==> src/rtl/adder_arbiter_if.sv <==
`default_nettype none
// ============================================================================
// Module   : adder_arbiter_if
// Brief    : Request, shared-adder and response signals of adder_arbiter.
// Revision : 1.0
// ============================================================================
interface adder_arbiter_if #(
  parameter int WIDTH = 32,
  parameter int N_REQ = 4
);
  localparam int ID_W = (N_REQ > 1) ? $clog2(N_REQ) : 1;

  logic [N_REQ-1:0]       req_valid;
  logic [N_REQ*WIDTH-1:0] req_a;
  logic [N_REQ*WIDTH-1:0] req_b;
  logic [N_REQ-1:0]       req_ready;
  logic [WIDTH-1:0]       add_a;
  logic [WIDTH-1:0]       add_b;
  logic [WIDTH-1:0]       add_sum;
  logic                   rsp_valid;
  logic [ID_W-1:0]        rsp_id;
  logic [WIDTH-1:0]       rsp_sum;
  logic                   rsp_ready;

  // Arbiter side
  modport slave (
    input  req_valid, req_a, req_b, add_sum, rsp_ready,
    output req_ready, add_a, add_b, rsp_valid, rsp_id, rsp_sum
  );

  // Requester / adder / consumer side
  modport master (
    output req_valid, req_a, req_b, add_sum, rsp_ready,
    input  req_ready, add_a, add_b, rsp_valid, rsp_id, rsp_sum
  );
endinterface
`default_nettype wire

==> src/rtl/adder_arbiter.sv <==
`default_nettype none
// ============================================================================
// Module   : adder_arbiter
// Brief    : Round-robin arbiter sharing one combinational adder among
//            N_REQ requesters; one transaction in flight at a time.
// Revision : 1.0
// ============================================================================
module adder_arbiter #(
  parameter int WIDTH = 32,
  parameter int N_REQ = 4
) (
  input  logic           clk,
  input  logic           rst,
  adder_arbiter_if.slave bus
);
  localparam int ID_W = (N_REQ > 1) ? $clog2(N_REQ) : 1;

  typedef enum logic [1:0] {
    S_IDLE  = 2'd0,
    S_ISSUE = 2'd1,
    S_HOLD  = 2'd2
  } state_t;

  state_t           r_state;
  state_t           w_state_nxt;
  logic [ID_W-1:0]  r_ptr;
  logic [ID_W-1:0]  r_id;
  logic [ID_W-1:0]  r_rsp_id;
  logic [WIDTH-1:0] r_op_a;
  logic [WIDTH-1:0] r_op_b;
  logic [WIDTH-1:0] r_rsp_sum;
  logic             r_rsp_valid;

  logic [ID_W-1:0]  w_cand;
  logic [ID_W-1:0]  w_win;
  logic             w_found;
  logic             w_grant;
  logic [N_REQ-1:0] w_req_ready;

  // Search starts at the pointer; N_REQ is a power of two so index wrap is free.
  always_comb begin
    w_cand  = r_ptr;
    w_win   = r_ptr;
    w_found = 1'b0;
    for (int k = 0; k < N_REQ; k++) begin
      w_cand = r_ptr + ID_W'(k);
      if (!w_found && bus.req_valid[w_cand]) begin
        w_win   = w_cand;
        w_found = 1'b1;
      end
    end
  end

  always_comb begin
    w_state_nxt = r_state;
    w_grant     = 1'b0;
    w_req_ready = '0;
    case (r_state)
      S_IDLE: begin
        if (w_found && !rst) begin
          w_grant            = 1'b1;
          w_req_ready[w_win] = 1'b1;
          w_state_nxt        = S_ISSUE;
        end
      end
      S_ISSUE: w_state_nxt = S_HOLD;
      S_HOLD: begin
        if (bus.rsp_ready) begin
          w_state_nxt = S_IDLE;
        end
      end
      default: w_state_nxt = S_IDLE;
    endcase
  end

  always_ff @(posedge clk) begin
    if (rst) begin
      r_state     <= S_IDLE;
      r_ptr       <= '0;
      r_id        <= '0;
      r_op_a      <= '0;
      r_op_b      <= '0;
      r_rsp_valid <= 1'b0;
      r_rsp_id    <= '0;
      r_rsp_sum   <= '0;
    end else begin
      r_state <= w_state_nxt;
      if (w_grant) begin
        r_ptr  <= w_win + ID_W'(1);
        r_id   <= w_win;
        r_op_a <= bus.req_a[w_win*WIDTH +: WIDTH];
        r_op_b <= bus.req_b[w_win*WIDTH +: WIDTH];
      end
      // The adder gets the whole ISSUE cycle to settle before its sum is taken.
      if (r_state == S_ISSUE) begin
        r_rsp_sum   <= bus.add_sum;
        r_rsp_id    <= r_id;
        r_rsp_valid <= 1'b1;
      end else if (r_state == S_HOLD && bus.rsp_ready) begin
        r_rsp_valid <= 1'b0;
      end
    end
  end

  assign bus.req_ready = w_req_ready;
  assign bus.add_a     = r_op_a;
  assign bus.add_b     = r_op_b;
  assign bus.rsp_valid = r_rsp_valid;
  assign bus.rsp_id    = r_rsp_id;
  assign bus.rsp_sum   = r_rsp_sum;

endmodule
`default_nettype wire
==> src/flat_wrapper.sv <==
// flat-port wrapper written by rule: the top's interface ports become plain ports
module adder_arbiter_flat 
#(
  parameter int WIDTH = 32,
  parameter int N_REQ = 4
)
  (clk, rst, bus_req_valid, bus_req_a, bus_req_b, bus_add_sum, bus_rsp_ready, bus_req_ready, bus_add_a, bus_add_b, bus_rsp_valid, bus_rsp_id, bus_rsp_sum);
  adder_arbiter_if #(.WIDTH(WIDTH), .N_REQ(N_REQ)) bus_i ();
  input  logic clk;
  input  logic rst;
  input wire logic [$bits(bus_i.req_valid)-1:0] bus_req_valid;
  input wire logic [$bits(bus_i.req_a)-1:0] bus_req_a;
  input wire logic [$bits(bus_i.req_b)-1:0] bus_req_b;
  input wire logic [$bits(bus_i.add_sum)-1:0] bus_add_sum;
  input wire logic [$bits(bus_i.rsp_ready)-1:0] bus_rsp_ready;
  output wire logic [$bits(bus_i.req_ready)-1:0] bus_req_ready;
  output wire logic [$bits(bus_i.add_a)-1:0] bus_add_a;
  output wire logic [$bits(bus_i.add_b)-1:0] bus_add_b;
  output wire logic [$bits(bus_i.rsp_valid)-1:0] bus_rsp_valid;
  output wire logic [$bits(bus_i.rsp_id)-1:0] bus_rsp_id;
  output wire logic [$bits(bus_i.rsp_sum)-1:0] bus_rsp_sum;
  assign bus_i.req_valid = bus_req_valid;
  assign bus_i.req_a = bus_req_a;
  assign bus_i.req_b = bus_req_b;
  assign bus_i.add_sum = bus_add_sum;
  assign bus_i.rsp_ready = bus_rsp_ready;
  assign bus_req_ready = bus_i.req_ready;
  assign bus_add_a = bus_i.add_a;
  assign bus_add_b = bus_i.add_b;
  assign bus_rsp_valid = bus_i.rsp_valid;
  assign bus_rsp_id = bus_i.rsp_id;
  assign bus_rsp_sum = bus_i.rsp_sum;
  adder_arbiter #(.WIDTH(WIDTH), .N_REQ(N_REQ)) u_core (.clk(clk), .rst(rst), .bus(bus_i));
endmodule
==> config.mk <==
export PLATFORM = ihp-sg13g2
export DESIGN_NAME = adder_arbiter_flat
export DESIGN_NICKNAME = d
export VERILOG_FILES = /design/src/rtl/adder_arbiter_if.sv /design/src/rtl/adder_arbiter.sv /design/src/flat_wrapper.sv
export SDC_FILE = /design/constraint.sdc
export NUM_CORES = 1
export LEC_CHECK = 0
export BUFFER_PORTS_ARGS = -buffer_cell sg13g2_buf_2
export CAP_MARGIN = 20
export CORE_MARGIN = 18
export CORE_UTILIZATION = 42
export DETAILED_ROUTE_END_ITERATION = 12
export HOLD_SLACK_MARGIN = 0.08
export PLACE_DENSITY = 0.79
export SETUP_SLACK_MARGIN = 0.1
export SYNTH_ARGS = -nofsm -noshare
export SYNTH_HDL_FRONTEND = slang
export SYNTH_SLANG_ARGS = --single-unit
export TNS_END_PERCENT = 100
==> constraint.sdc <==
create_clock -name clk -period 1.1 [get_ports clk]
set_input_delay 0.11 -clock clk [delete_from_list [all_inputs] [get_ports clk]]
set_output_delay 0.11 -clock clk [all_outputs]
set_load 0.01 [all_outputs]
==> ihp-sg13g2_excerpts/config.mk <==
# From ihp-sg13g2/config.mk (excerpt)
# The design's config.mk overrides what is set with ?=.
export DONT_USE_CELLS += \
sg13g2_lgcp_1 \
sg13g2_sighold \
sg13g2_slgcp_1 \
sg13g2_dfrbp_2
export MIN_ROUTING_LAYER    ?= Metal2
export MAX_ROUTING_LAYER    ?= Metal5
==> ihp-sg13g2_excerpts/tech.lef <==
# From ihp-sg13g2/lef/sg13g2_tech.lef (excerpt)
LAYER Metal1
  TYPE ROUTING ;
  DIRECTION HORIZONTAL ;
  PITCH 0.42 ;
  WIDTH 0.16 ;
END Metal1
LAYER Metal2
  TYPE ROUTING ;
  DIRECTION VERTICAL ;
  PITCH 0.48 ;
  WIDTH 0.20 ;
END Metal2
LAYER Metal3
  TYPE ROUTING ;
  DIRECTION HORIZONTAL ;
  PITCH 0.42 ;
  WIDTH 0.20 ;
END Metal3
LAYER Metal4
  TYPE ROUTING ;
  DIRECTION VERTICAL ;
  PITCH 0.48 ;
  WIDTH 0.20 ;
END Metal4
LAYER Metal5
  TYPE ROUTING ;
  DIRECTION HORIZONTAL ;
  PITCH 0.42 ;
  WIDTH 0.20 ;
END Metal5
# From ihp-sg13g2/lef/sg13g2_stdcell.lef (excerpt)
SITE CoreSite
  CLASS CORE ;
  SIZE 0.48 BY 3.78 ;
END CoreSite
==> ihp-sg13g2_excerpts/setRC.tcl <==
# From ihp-sg13g2/setRC.tcl (excerpt)
# Resistance in kohm and capacitance in pF, per um of wire. Final timing uses extracted values instead.
set_layer_rc -layer Metal2 -resistance 2.53519E-03 -capacitance 1.69121E-04
set_layer_rc -layer Metal3 -resistance 1.54329E-03 -capacitance 1.82832E-04
set_layer_rc -layer Metal4 -resistance 6.31424E-04 -capacitance 1.66454E-04
set_layer_rc -layer Metal5 -resistance 6.84051E-04 -capacitance 8.57431E-05
set_wire_rc -signal -resistance 2.07259E-03 -capacitance 1.73072E-04
set_wire_rc -clock -resistance 2.48603E-03 -capacitance 1.44812E-04
==> ihp-sg13g2_excerpts/cells.lib <==
/* An excerpt, not the whole library; the values are those that the flow read. It holds, for a
   selection of cell families, the type with the most instances after synthesis of run 1. It also
   covers part of the worst setup path after synthesis of run 1. Delay tables are given for some
   arcs of that path. The other tables are samples, cut to their first index points. Other cells,
   attributes and tables are omitted. */
/* ihp-sg13g2/lib/sg13g2_stdcell_typ_1p20V_25C.lib */
library (sg13g2_stdcell_typ_1p20V_25C) {
  delay_model : table_lookup;
  capacitive_load_unit (1,pf);
  leakage_power_unit : "1pW";
  time_unit : "1ns";
  voltage_unit : "1V";
  input_threshold_pct_fall : 50;
  input_threshold_pct_rise : 50;
  nom_temperature : 25;
  nom_voltage : 1.2;
  output_threshold_pct_fall : 50;
  output_threshold_pct_rise : 50;
  slew_lower_threshold_pct_fall : 20;
  slew_lower_threshold_pct_rise : 20;
  slew_upper_threshold_pct_fall : 80;
  slew_upper_threshold_pct_rise : 80;
  operating_conditions (sg13g2_stdcell_typ_1p20V_25C) {
    process : 1;
    temperature : 25;
    voltage : 1.2;
  }
  lu_table_template (TIMING_DELAY_7x7ds1) {
    variable_1 : input_net_transition;
    variable_2 : total_output_net_capacitance;
  }
  power_lut_template (passive_POWER_7x1ds1) {
    variable_1 : input_transition_time;
  }
  cell (sg13g2_a22oi_1) {
    area : 10.8486;
    cell_leakage_power : 138.865;
    pin (Y) {
      direction : "output";
      function : "!((A1*A2)+(B1*B2))";
    }
    pin (A1) {
      direction : "input";
      capacitance : 0.00310361;
    }
    pin (A2) {
      direction : "input";
      capacitance : 0.00309569;
    }
    pin (B1) {
      direction : "input";
      capacitance : 0.00303787;
    }
    pin (B2) {
      direction : "input";
      capacitance : 0.00301539;
    }
  }
  cell (sg13g2_buf_8) {
    area : 23.5872;
    pin (X) {
      direction : "output";
      function : "A";
      timing () {
        related_pin : "A";
        timing_sense : positive_unate;
        timing_type : combinational;
        cell_rise (TIMING_DELAY_7x7ds1) {
          index_1 ("0.0186, 0.0966, 0.174, 0.3294, 0.6408, 1.263, 2.5074");
          index_2 ("0.001, 0.1872, 0.312, 0.5184, 0.864, 1.44, 2.4");
          values ( \
            "0.0558704, 0.128711, 0.172578, 0.244419, 0.365035, 0.565099, 0.898737", \
            "0.0936785, 0.167695, 0.211413, 0.283443, 0.403843, 0.604508, 0.938082", \
            "0.118276, 0.194256, 0.23788, 0.309986, 0.430223, 0.630608, 0.964049", \
            "0.153844, 0.234287, 0.277558, 0.348997, 0.468887, 0.668695, 1.00243", \
            "0.202884, 0.292883, 0.335451, 0.406911, 0.526009, 0.725633, 1.05896", \
            "0.269509, 0.377137, 0.419155, 0.489546, 0.608051, 0.806617, 1.13888", \
            "0.359444, 0.487487, 0.536873, 0.606497, 0.725066, 0.923544, 1.25452" \
          );
        }
      }
    }
    pin (A) {
      direction : "input";
      capacitance : 0.00856578;
    }
  }
  cell (sg13g2_dfrbpq_1) {
    area : 48.9888;
    cell_leakage_power : 510.516;
    pin (Q) {
      direction : "output";
      function : "IQ";
    }
    pin (CLK) {
      direction : "input";
      capacitance : 0.00276968;
      internal_power () {
        rise_power (passive_POWER_7x1ds1) {
          index_1 ("0.0186, 0.0966, 0.174");
          values ( \
            "0.0110468, 0.0106605, 0.0106869" \
          );
        }
      }
    }
    pin (D) {
      direction : "input";
      capacitance : 0.00141962;
    }
    pin (RESET_B) {
      direction : "input";
      capacitance : 0.00508666;
    }
    ff (IQ,IQN) {
      clear : "RESET_B'";
      clocked_on : "CLK";
      next_state : "D";
    }
  }
  cell (sg13g2_nand2_1) {
    area : 7.2576;
    cell_leakage_power : 81.2456;
    pin (Y) {
      direction : "output";
      function : "!(A*B)";
      timing () {
        related_pin : "B";
        timing_sense : negative_unate;
        timing_type : combinational;
        cell_rise (TIMING_DELAY_7x7ds1) {
          index_1 ("0.0186, 0.0966, 0.174, 0.3294, 0.6408, 1.263, 2.5074");
          index_2 ("0.001, 0.0234, 0.039, 0.0648, 0.108, 0.18, 0.3");
          values ( \
            "0.0264791, 0.090237, 0.133536, 0.204924, 0.324401, 0.523744, 0.855106", \
            "0.0522366, 0.133473, 0.178013, 0.249646, 0.36911, 0.568743, 0.899858", \
            "0.0659379, 0.1681, 0.217453, 0.29175, 0.411651, 0.610547, 0.942475", \
            "0.0840519, 0.222351, 0.284003, 0.369849, 0.497313, 0.699015, 1.03054", \
            "0.106256, 0.301444, 0.384298, 0.495999, 0.649235, 0.869541, 1.20945", \
            "0.131124, 0.403961, 0.522651, 0.673976, 0.877915, 1.15026, 1.53505", \
            "0.154918, 0.530652, 0.699457, 0.919187, 1.20134, 1.57142, 2.06205" \
          );
        }
      }
    }
    pin (A) {
      direction : "input";
      capacitance : 0.00288593;
    }
    pin (B) {
      direction : "input";
      capacitance : 0.00297812;
    }
  }
  cell (sg13g2_or2_1) {
    area : 9.072;
    pin (X) {
      direction : "output";
      function : "(A+B)";
      timing () {
        related_pin : "A";
        timing_sense : positive_unate;
        timing_type : combinational;
        cell_rise (TIMING_DELAY_7x7ds1) {
          index_1 ("0.0186, 0.0966, 0.174, 0.3294, 0.6408, 1.263, 2.5074");
          index_2 ("0.001, 0.0234, 0.039, 0.0648, 0.108, 0.18, 0.3");
          values ( \
            "0.0563667, 0.122341, 0.165774, 0.237463, 0.357008, 0.555979, 0.887581", \
            "0.0935304, 0.160028, 0.203514, 0.275138, 0.394738, 0.594669, 0.925671", \
            "0.117497, 0.184864, 0.228309, 0.299867, 0.419418, 0.618627, 0.95038", \
            "0.152188, 0.221451, 0.264793, 0.336617, 0.45612, 0.655116, 0.987167", \
            "0.198737, 0.275622, 0.318411, 0.389313, 0.508599, 0.707384, 1.03908", \
            "0.261431, 0.350174, 0.393657, 0.464476, 0.583084, 0.781821, 1.1128", \
            "0.339497, 0.449747, 0.495955, 0.566761, 0.686559, 0.884863, 1.21571" \
          );
        }
      }
    }
    pin (A) {
      direction : "input";
      capacitance : 0.00246875;
    }
    pin (B) {
      direction : "input";
      capacitance : 0.00229712;
    }
  }
}
# == The excerpt's cells in the synthesized netlist of run 1 ==
# synth_cells_by_type
lib_cell,n,total_area_um2
nand2_1,133,965.3
a22oi_1,132,1432.0
dfrbpq_1,105,5143.8
buf_8,30,707.6
or2_1,2,18.1
types not in the excerpt (22),190,2522.0
all cells,592,10788.9

# == Cell delays on the worst setup path before layout of run 1 ==
# OpenSTA, ideal clock, no wires.
# synth_path_start
path_kind,input port to flip-flop
port_arrival_ns,0.1100
# synth_arcs
lib_cell,pins,edge_in_out,input_slew_ns,fanout,load_pF,arc_delay_ns
buf_8,A -> X,rise -> rise,0.0000,8,0.0242,0.0559
or2_1,A -> X,rise -> rise,0.0247,1,0.0087,0.0820
buf_8,A -> X,rise -> rise,0.0460,6,0.0223,0.0775
nor3_2,C -> Y,rise -> fall,0.0259,1,0.0023,0.0255
or4_1,D -> X,fall -> fall,0.0248,1,0.0084,0.1715
buf_8,A -> X,fall -> fall,0.0594,8,0.0338,0.0942
nor3_2,A -> Y,fall -> rise,0.0294,1,0.0087,0.1078
buf_8,A -> X,rise -> rise,0.0934,7,0.1072,0.1343
buf_16,A -> X,rise -> rise,0.0676,10,0.0383,0.0871
a22oi_1,A2 -> Y,rise -> fall,0.0257,1,0.0029,0.0591
nand2_1,B -> Y,fall -> rise,0.0440,1,0.0014,0.0362
# synth_path_end
arrival_ns,1.0410
required_time_ns,0.9829
setup_slack_ns,-0.0582

==> reports/qor.csv, run 1 <==
metric,value,unit
fin_crit_sh,137,%
num_io_pins,398,
root_buffer,buf_8,
diodes,0,
violations,"max-fanout violations, negative setup slack",
detail_route.wl_per_cell,37.2,um
nets,1719,
die-area,38500,um2
numCtsBuffers,17,
core,25400,um2
synth.ff_latch_count,105,
arrival,1690,ps
ir_drop,0.0307,V
clk_pin_slew,30,ps
drive_gt1_share,37.1,%
hold_class,in2reg,
drv_fanout,1,
slew_headroom,92.4,%
slew_violations,0,
drt-initial-drc-count,1010,
synth_cells,592,
synth_cell_types,27,
yosysTopAreaCellShare,47.7,%
clk_path_buf_depth,2,
yosys_warnings,1,
yosys-top-cells-area,"dfrbpq_1, a22oi_1, mux2_1",
syn_area,10800,um2
outcome,finished with violations,
wl_metal3,19400,um
p_leak,554,nW
port_buffers,397,
n_fill_cell,804,
place_congestion,0.663,
vias,8803,
clk_latency,300,ps
dpl.hpwl,29000,um
grt_use_metal3,21.6,%
fmax,663,MHz
htree_levels,4,
first_pass_iters,5,
wirelength,53100,um
die_x,196,um
hold_viol_final,0,
skew,6.99,ps
busiest_layer,Metal2,
initial_core_util,42.5,%
setup_viol,68,
critPathKind,reg2reg,
ant_nets,0,
tap_cells,0,
p_per_area,624,nW/um2
via_per_inst,6.16,
dr_wl_metal4,8240,um
total_power,13.0,mW
syn2layout_area_growth,93.7,%
final_cell_area,20900,um2
cp-start-kind,register,
placed_cell_area,15500,um2
grt_first_pass_wirelength,69900,um
metal4_usage,5.41,%
rsz0062_at_grt,true,
grt_pass1_vias,8208,
min_period,1510,ps
grt_max_degree,17,
yosysTopAreaCell,dfrbpq_1,
cts_tree,done,
endpoint_kind,register,
drc,0,
antenna_found_initial,0,
grt_overflow,0,
ys_seq_area_share,47.7,%
path_max_fanout,6,
required,1280,ps
fp-row-count,42,
fp.dieH,196,um
grt_usage,16.8,%
tightest_slew,191,ps
maxCapViolCount,0,
avgSynthCellArea,18.2,um2
wl_metal2,25300,um
fin_util,82.4,%
timing.final.ws_setup,-408,ps
clock-sinks,105,
globalRoutemetal2Util,43.5,%
## layout by cell type (no fill, tap or decap), drive strengths merged, types with 4 or more instances in the layout
cell and count:
a22oi 132, inv 14, nor3 4, a21oi 45, nand2 133, tiehi 105
and2 5, nand2b 9, mux2 64, buf 584, o21ai 8, nor2 10
dfrbpq 105, dlygate4sd3 200, nor2b 4
## worst max-delay path, cell delays in order, from the launching register on
cell	delay [ps]
dfrbpq_2	230
inv_4	30
a221oi_1	140
o21ai_1	100
buf_1	80
buf_2	80
buf_8	90
buf_8	80
buf_16	70
buf_16	70
buf_1	70
mux2_1	140
a22oi_1	110
nand2_1	90
## metal layers
layer / vias up / part of all wire (%)
Metal1: 3792 / -
Metal3: 847 / 37
Metal5: - / 0.19
Metal4: 34 / 16
Metal2: 4130 / 48
## final timing paths
check | slack [ps] | endpoint | start | cells past startpoint
setup / recovery | -410 | u_core.bus.add_a[9] | u_core.r_ptr[0] | 13
hold reg to reg | 300 | u_core.bus.rsp_sum[21] | u_core.bus.rsp_sum[21] | 2
hold / removal | 110 | u_core.bus.add_b[19] | bus_req_b[19] | 4
setup reg to reg | -410 | u_core.bus.add_a[9] | u_core.r_ptr[0] | 13
## area by class of cell
class | instances | area [um2] | area share [%]
timing repair buffer | 767 | 9640 | 46.1
sequential | 105 | 5150 | 24.6
multi-input combinational | 421 | 4520 | 21.6
tie | 105 | 762 | 3.64
clock buffer | 17 | 749 | 3.58
inverter | 7 | 50.8 | 0.243
clock inverter | 7 | 38.1 | 0.182
## synth_stat cells
cell type and number:
nand2b_1 9, tiehi 1, buf_4 4, mux2_1 64
buf_8 30, a221oi_1 2, or2_1 2, dfrbpq_1 105
nand2_1 133, a21o_1 1, nor3_1 2, or4_1 1
a21oi_1 44, buf_16 6, o21ai_1 8, nand3_1 1
inv_2 1, buf_2 5, inv_1 5, and2_1 5
inv_4 1, nor3_2 2, a22oi_1 132, a21oi_2 1
nor2_1 10, nor2b_1 4, buf_1 13
## where the power goes
part	internal (mW)	switching, mW
sequential	5.87	0.237
combinational	2.02	1.53
clock	2.20	1.18
## metrics by stage
step / hold slack (ps) / setup slack [ps] / TNS [ps] / std cells
final: 111 / -408 / -18710 / 1429
after global routing: 87.3 / -454 / -24390 / 1429
after CTS: 80.2 / -263 / -12640 / 1405
after detailed placement: 283 / -260 / -12880 / 1162
after global placement: 276 / -213 / -11050 / 1162
after floorplan: 197 / -31.8 / -1450 / 696
## flip-flops by register name (all words and copies together), names as in the netlist
register / count
u_core.bus.add_a: 32
u_core.bus.add_b: 32
u_core.bus.rsp_sum: 32
u_core.bus.rsp_id: 2
u_core.r_id: 2
u_core.r_ptr: 2
u_core.r_state: 2
u_core.bus.rsp_valid: 1
## logic make-up after synthesis
| logic type | after synthesis | share of synthesized area [%] |
|---|---|---|
| DFF | 105 | 47.7 |
| and+or+nand+nor | 169 | 12.0 |
| AOI/OAI and AO/OA | 188 | 18.2 |
| other | 1 | 0.0673 |
| buffers and inverters | 65 | 11.3 |
| muxes | 64 | 10.8 |
## timing repair
item | in CTS | in global routing
hold buffers | 196 | 4
pin swaps | 28 | 46
resized for setup | 52 | 58
setup endpoints to repair | 83 | 95
setup buffers | 23 | 20
cloned | 0 | 0
hold endpoints to repair | 98 | 3
No activity file was read; power rests on OpenSTA's default activity.
==> inputs of run 2 (changes only) <==
--- a/config.mk
+++ b/config.mk
@@ -5,13 +5,13 @@
 export SDC_FILE = /design/constraint.sdc
 export NUM_CORES = 1
 export LEC_CHECK = 0
-export BUFFER_PORTS_ARGS = -buffer_cell sg13g2_buf_2
 export CAP_MARGIN = 20
 export CORE_MARGIN = 18
-export CORE_UTILIZATION = 42
+export CORE_UTILIZATION = 57
 export DETAILED_ROUTE_END_ITERATION = 12
+export DONT_BUFFER_PORTS = 1
 export HOLD_SLACK_MARGIN = 0.08
-export PLACE_DENSITY = 0.79
+export PLACE_DENSITY = 0.78
 export SETUP_SLACK_MARGIN = 0.1
 export SYNTH_ARGS = -nofsm -noshare
 export SYNTH_HDL_FRONTEND = slang
==> constraint.sdc (replaced) <==
create_clock -name clk -period 1.1 [get_ports clk]
set_input_delay 0.11 -clock clk [delete_from_list [all_inputs] [get_ports clk]]
set_output_delay 0.11 -clock clk [all_outputs]
set_load 0.1 [all_outputs]
==> run 2 against run 1 <==
Compared with the run above:
- the flow now stops in 5_1_grt
- synthesized area unchanged
- synthesized cell count stayed put
==> reports/qor.csv, run 2 <==
metric,value,unit,change
outcome,did not finish,,was finished with violations
stop_stage,5_1_grt,,
stop_error,"[ERROR DPL-0038] Utilization greater than 100%, impossible to legalize",,
yosys-top-cells-area,"dfrbpq_1, a22oi_1, mux2_1",,unchanged
numCtsBuffers,17,,unchanged
syn_area,10800,um2,unchanged
num_io_pins,398,,unchanged
synth_common_cells,"nand2_1, a22oi_1, dfrbpq_1",,unchanged
yosys_most_used_dff,dfrbpq_1,,unchanged
htree_levels,4,,unchanged
synth.ff_latch_count,105,,unchanged
yosysTopAreaCellShare,47.7,%,unchanged
endpoint_type,top-level output,,
initial_core_util,57.8,%,was 42.5%
synth_most_common_cell,nand2_1,,unchanged
grt_max_degree,47,,
dpl.hpwl,25200,um,was 29000 um
ys_seq_area_share,47.7,%,unchanged
fp.dieH,174,um,was 196 um
synth_cells,592,,unchanged
port_buffers,0,,was 397
clk_path_buf_depth,2,,unchanged
synth_cell_types,27,,unchanged
avgSynthCellArea,18.2,um2,unchanged
yosys_warnings,1,,unchanged
grt-worst-endpoint,bus_req_ready[3],,
yosysTopAreaCell,dfrbpq_1,,unchanged
die_x,174,um,was 196 um
place_congestion,0.635,,was 0.663
clock-sinks,105,,unchanged
root_buffer,buf_4,,was buf_8
placed_cell_area,12700,um2,was 15500 um2
fp-row-count,36,,was 42
-- run 2: metrics by stage --
step                util (%)  setup TNS (ps)  hold WS, ps  instances  worst slack [ps]
floorplan                  -           -2060          197        696             -61.9
CTS                     89.4          -16820         -190       1065              -357
global placement        67.7           -9870          177        838              -211
detailed placement      67.8          -15800          178        840              -334
-- run 2: logic make-up after synthesis --
kind of cell    Yosys count  share of synthesized area, %
compound gates          188                          18.2
buf+inv                  65                          11.3
mux                      64                          10.8
simple gates            169                          12.0
other cells               1                        0.0673
flops                   105                          47.7
-- run 2: what timing repair did --
action,CTS
hold endpoints to repair,104
hold buffers,178
setup buffers,23
endpoints found under the setup margin,129
gates resized for setup,88
pin swaps,39
==> inputs of run 3 (changes only) <==
--- a/config.mk
+++ b/config.mk
@@ -7,12 +7,10 @@
 export LEC_CHECK = 0
 export CAP_MARGIN = 20
 export CORE_MARGIN = 18
-export CORE_UTILIZATION = 57
+export CORE_UTILIZATION = 40
 export DETAILED_ROUTE_END_ITERATION = 12
 export DONT_BUFFER_PORTS = 1
-export HOLD_SLACK_MARGIN = 0.08
-export PLACE_DENSITY = 0.78
-export SETUP_SLACK_MARGIN = 0.1
+export PLACE_DENSITY_LB_ADDON = 0.15
 export SYNTH_ARGS = -nofsm -noshare
 export SYNTH_HDL_FRONTEND = slang
 export SYNTH_SLANG_ARGS = --single-unit
==> constraint.sdc (replaced) <==
create_clock -name clk -period 1.4 [get_ports clk]
set_input_delay 0.14 -clock clk [delete_from_list [all_inputs] [get_ports clk]]
set_output_delay 0.14 -clock clk [all_outputs]
set_load 0.1 [all_outputs]
==> run 3 against run 2 <==
Compared with the run above:
- the flow now finishes, with violations (max-fanout violations, negative setup slack)
==> reports/qor.csv, run 3 (synthesis gave the netlist of run 1 again) <==
metric,value,unit,change
outcome,finished with violations,,was did not finish
violations,"max-fanout violations, negative setup slack",,
clock-sinks,105,,unchanged
initial_core_util,40.6,%,was 57.8%
clk_path_buf_depth,2,,unchanged
hold_start,bus_req_a[21],,
diodes,0,,
fin_tns_setup,-600,ps,
core,26600,um2,
timing.final.ws_setup,-92.2,ps,
syn2layout_area_growth,53.4,%,
grt_max_degree,45,,
grt_first_pass_wirelength,47200,um,
htree_levels,4,,unchanged
slew_violations,0,,
fin_crit_sh,107,%,
ant_nets,0,,
setup_viol,32,,
wirelength,35300,um,
pre_cts_slack,-99.5,ps,was -334 ps
root_buffer,buf_8,,was buf_4
crit_path_max_incr_delay,220,ps,
port_buffers,0,,unchanged
final_cell_mix,"buf_1, dlygate4sd3_1, nand2_1",,
tap_cells,0,,
die-area,40100,um2,
nets,1353,,
antenna_found_initial,0,,
min_period,1490,ps,
p_leak,798,nW,
grt_overflow,0,,
clk_pin_slew,30,ps,
seq_area,5150,um2,
slew_headroom,82.2,%,
path_max_fanout,5,,
hold_end,u_core.bus.add_a[21],,
fp.dieH,200,um,was 174 um
layout_commonest_cell,buf_1,,
num_io_pins,398,,unchanged
endpoint_kind,output port,,
final_cell_area,16600,um2,
tightest_slew,446,ps,
grt_pass1_vias,6203,,
placed_cells,825,,was 840
highest_layer,Metal5,,
skew,14.7,ps,
fp-row-count,43,,was 36
total_power,10.6,mW,
dr_wl_metal4,2050,um,
crit_chain,buf_1 > nor2b_2 > nor3_2 > o21ai_1 > buf_2 > nor3_2 > buf_8 > buf_16 > buf_16,,
grt_usage,10.6,%,
drc,0,,
instances_no_fill,1063,,
first_pass_iters,4,,
ff2ff_path_depth,13,,
n_fill_cell,1265,,
hold_class,in2reg,,
clk_latency,310,ps,
vias,6327,,
die_x,200,um,was 174 um
fmax,670,MHz,
r2r_slack,-50,ps,
timing.rr.end,u_core.bus.add_a[24],,
wl_metal3,15000,um,
min_path_cells,2,,
cts_tree,done,,
hold_viol_final,0,,
wl_metal2,18300,um,
detail_route.wl_per_cell,33.2,um,
drt-initial-drc-count,397,,
placed_cell_area,12000,um2,was 12700 um2
ir_drop,0.00831,V,
maxCapViolCount,0,,
via_per_inst,5.95,,
cp-start-kind,register,,
dpl.hpwl,24800,um,was 25200 um
critPathKind,reg2out,,
rsz0062_at_grt,true,,
place_congestion,0.657,,was 0.635
drv_fanout,1,,
fin_util,62.2,%,
fin_hold_ws,36.0,ps,
required,1260,ps,
multi_input_area,4440,um2,
arrival,1350,ps,
r2r-start,u_core.r_ptr[0],,
crit_slowest_cell,dfrbpq_2,,
drive_gt1_share,8.94,%,
p_per_area,638,nW/um2,
numCtsBuffers,17,,unchanged
run 3: layout make-up:
type                    count  share of cell area [%]
inverters                   7                   0.274
clock buffers              17                    4.53
tie cells                 105                    4.60
clock inverters             7                   0.230
flip-flops and latches    105                    31.1
repair buffers            401                    32.4
multi-input cells         421                    26.8
run 3: layer usage:
metal	vias to the layer above	track usage, %
Metal1	3058	-
Metal2	2964	26.9
Metal3	302	16.2
Metal4	3	0.564
Metal5	-	0
run 3: worst max-delay path: cells and delay by family (launching register included):
kind            cells  cell delay (ps)
compound gates      1               90
flops               1              220
simple gates        3              300
buf+inv             5              460
run 3: worst max-delay path by stage:
stage / from / end / slack (ps) / cells after the start
global placement: bus_req_valid[0] / u_core.bus.add_b[11] / -8 / 9
CTS: u_core.r_ptr[0] / bus_req_ready[3] / -70 / 8
finish: u_core.r_ptr[0] / bus_req_ready[3] / -90 / 9
floorplan: u_core.r_ptr[1] / bus_req_ready[0] / 90 / 9
detailed placement: bus_req_valid[0] / u_core.bus.add_a[7] / -100 / 10
global route: u_core.r_ptr[0] / bus_req_ready[3] / -160 / 9
run 3: what timing repair did:
action,CTS,global route
setup endpoints to repair,45,67
pin swaps,11,58
endpoints found under the hold margin,104,5
hold buffers,155,7
setup buffers,19,35
gates resized for setup,30,61
gates cloned,0,0
run 3: report_power, final:
group / internal, mW / total (mW) / switching (mW)
combinational: 1.04 / 3.20 / 2.15
sequential: 4.61 / 4.75 / 0.142
clock: 1.73 / 2.62 / 0.895
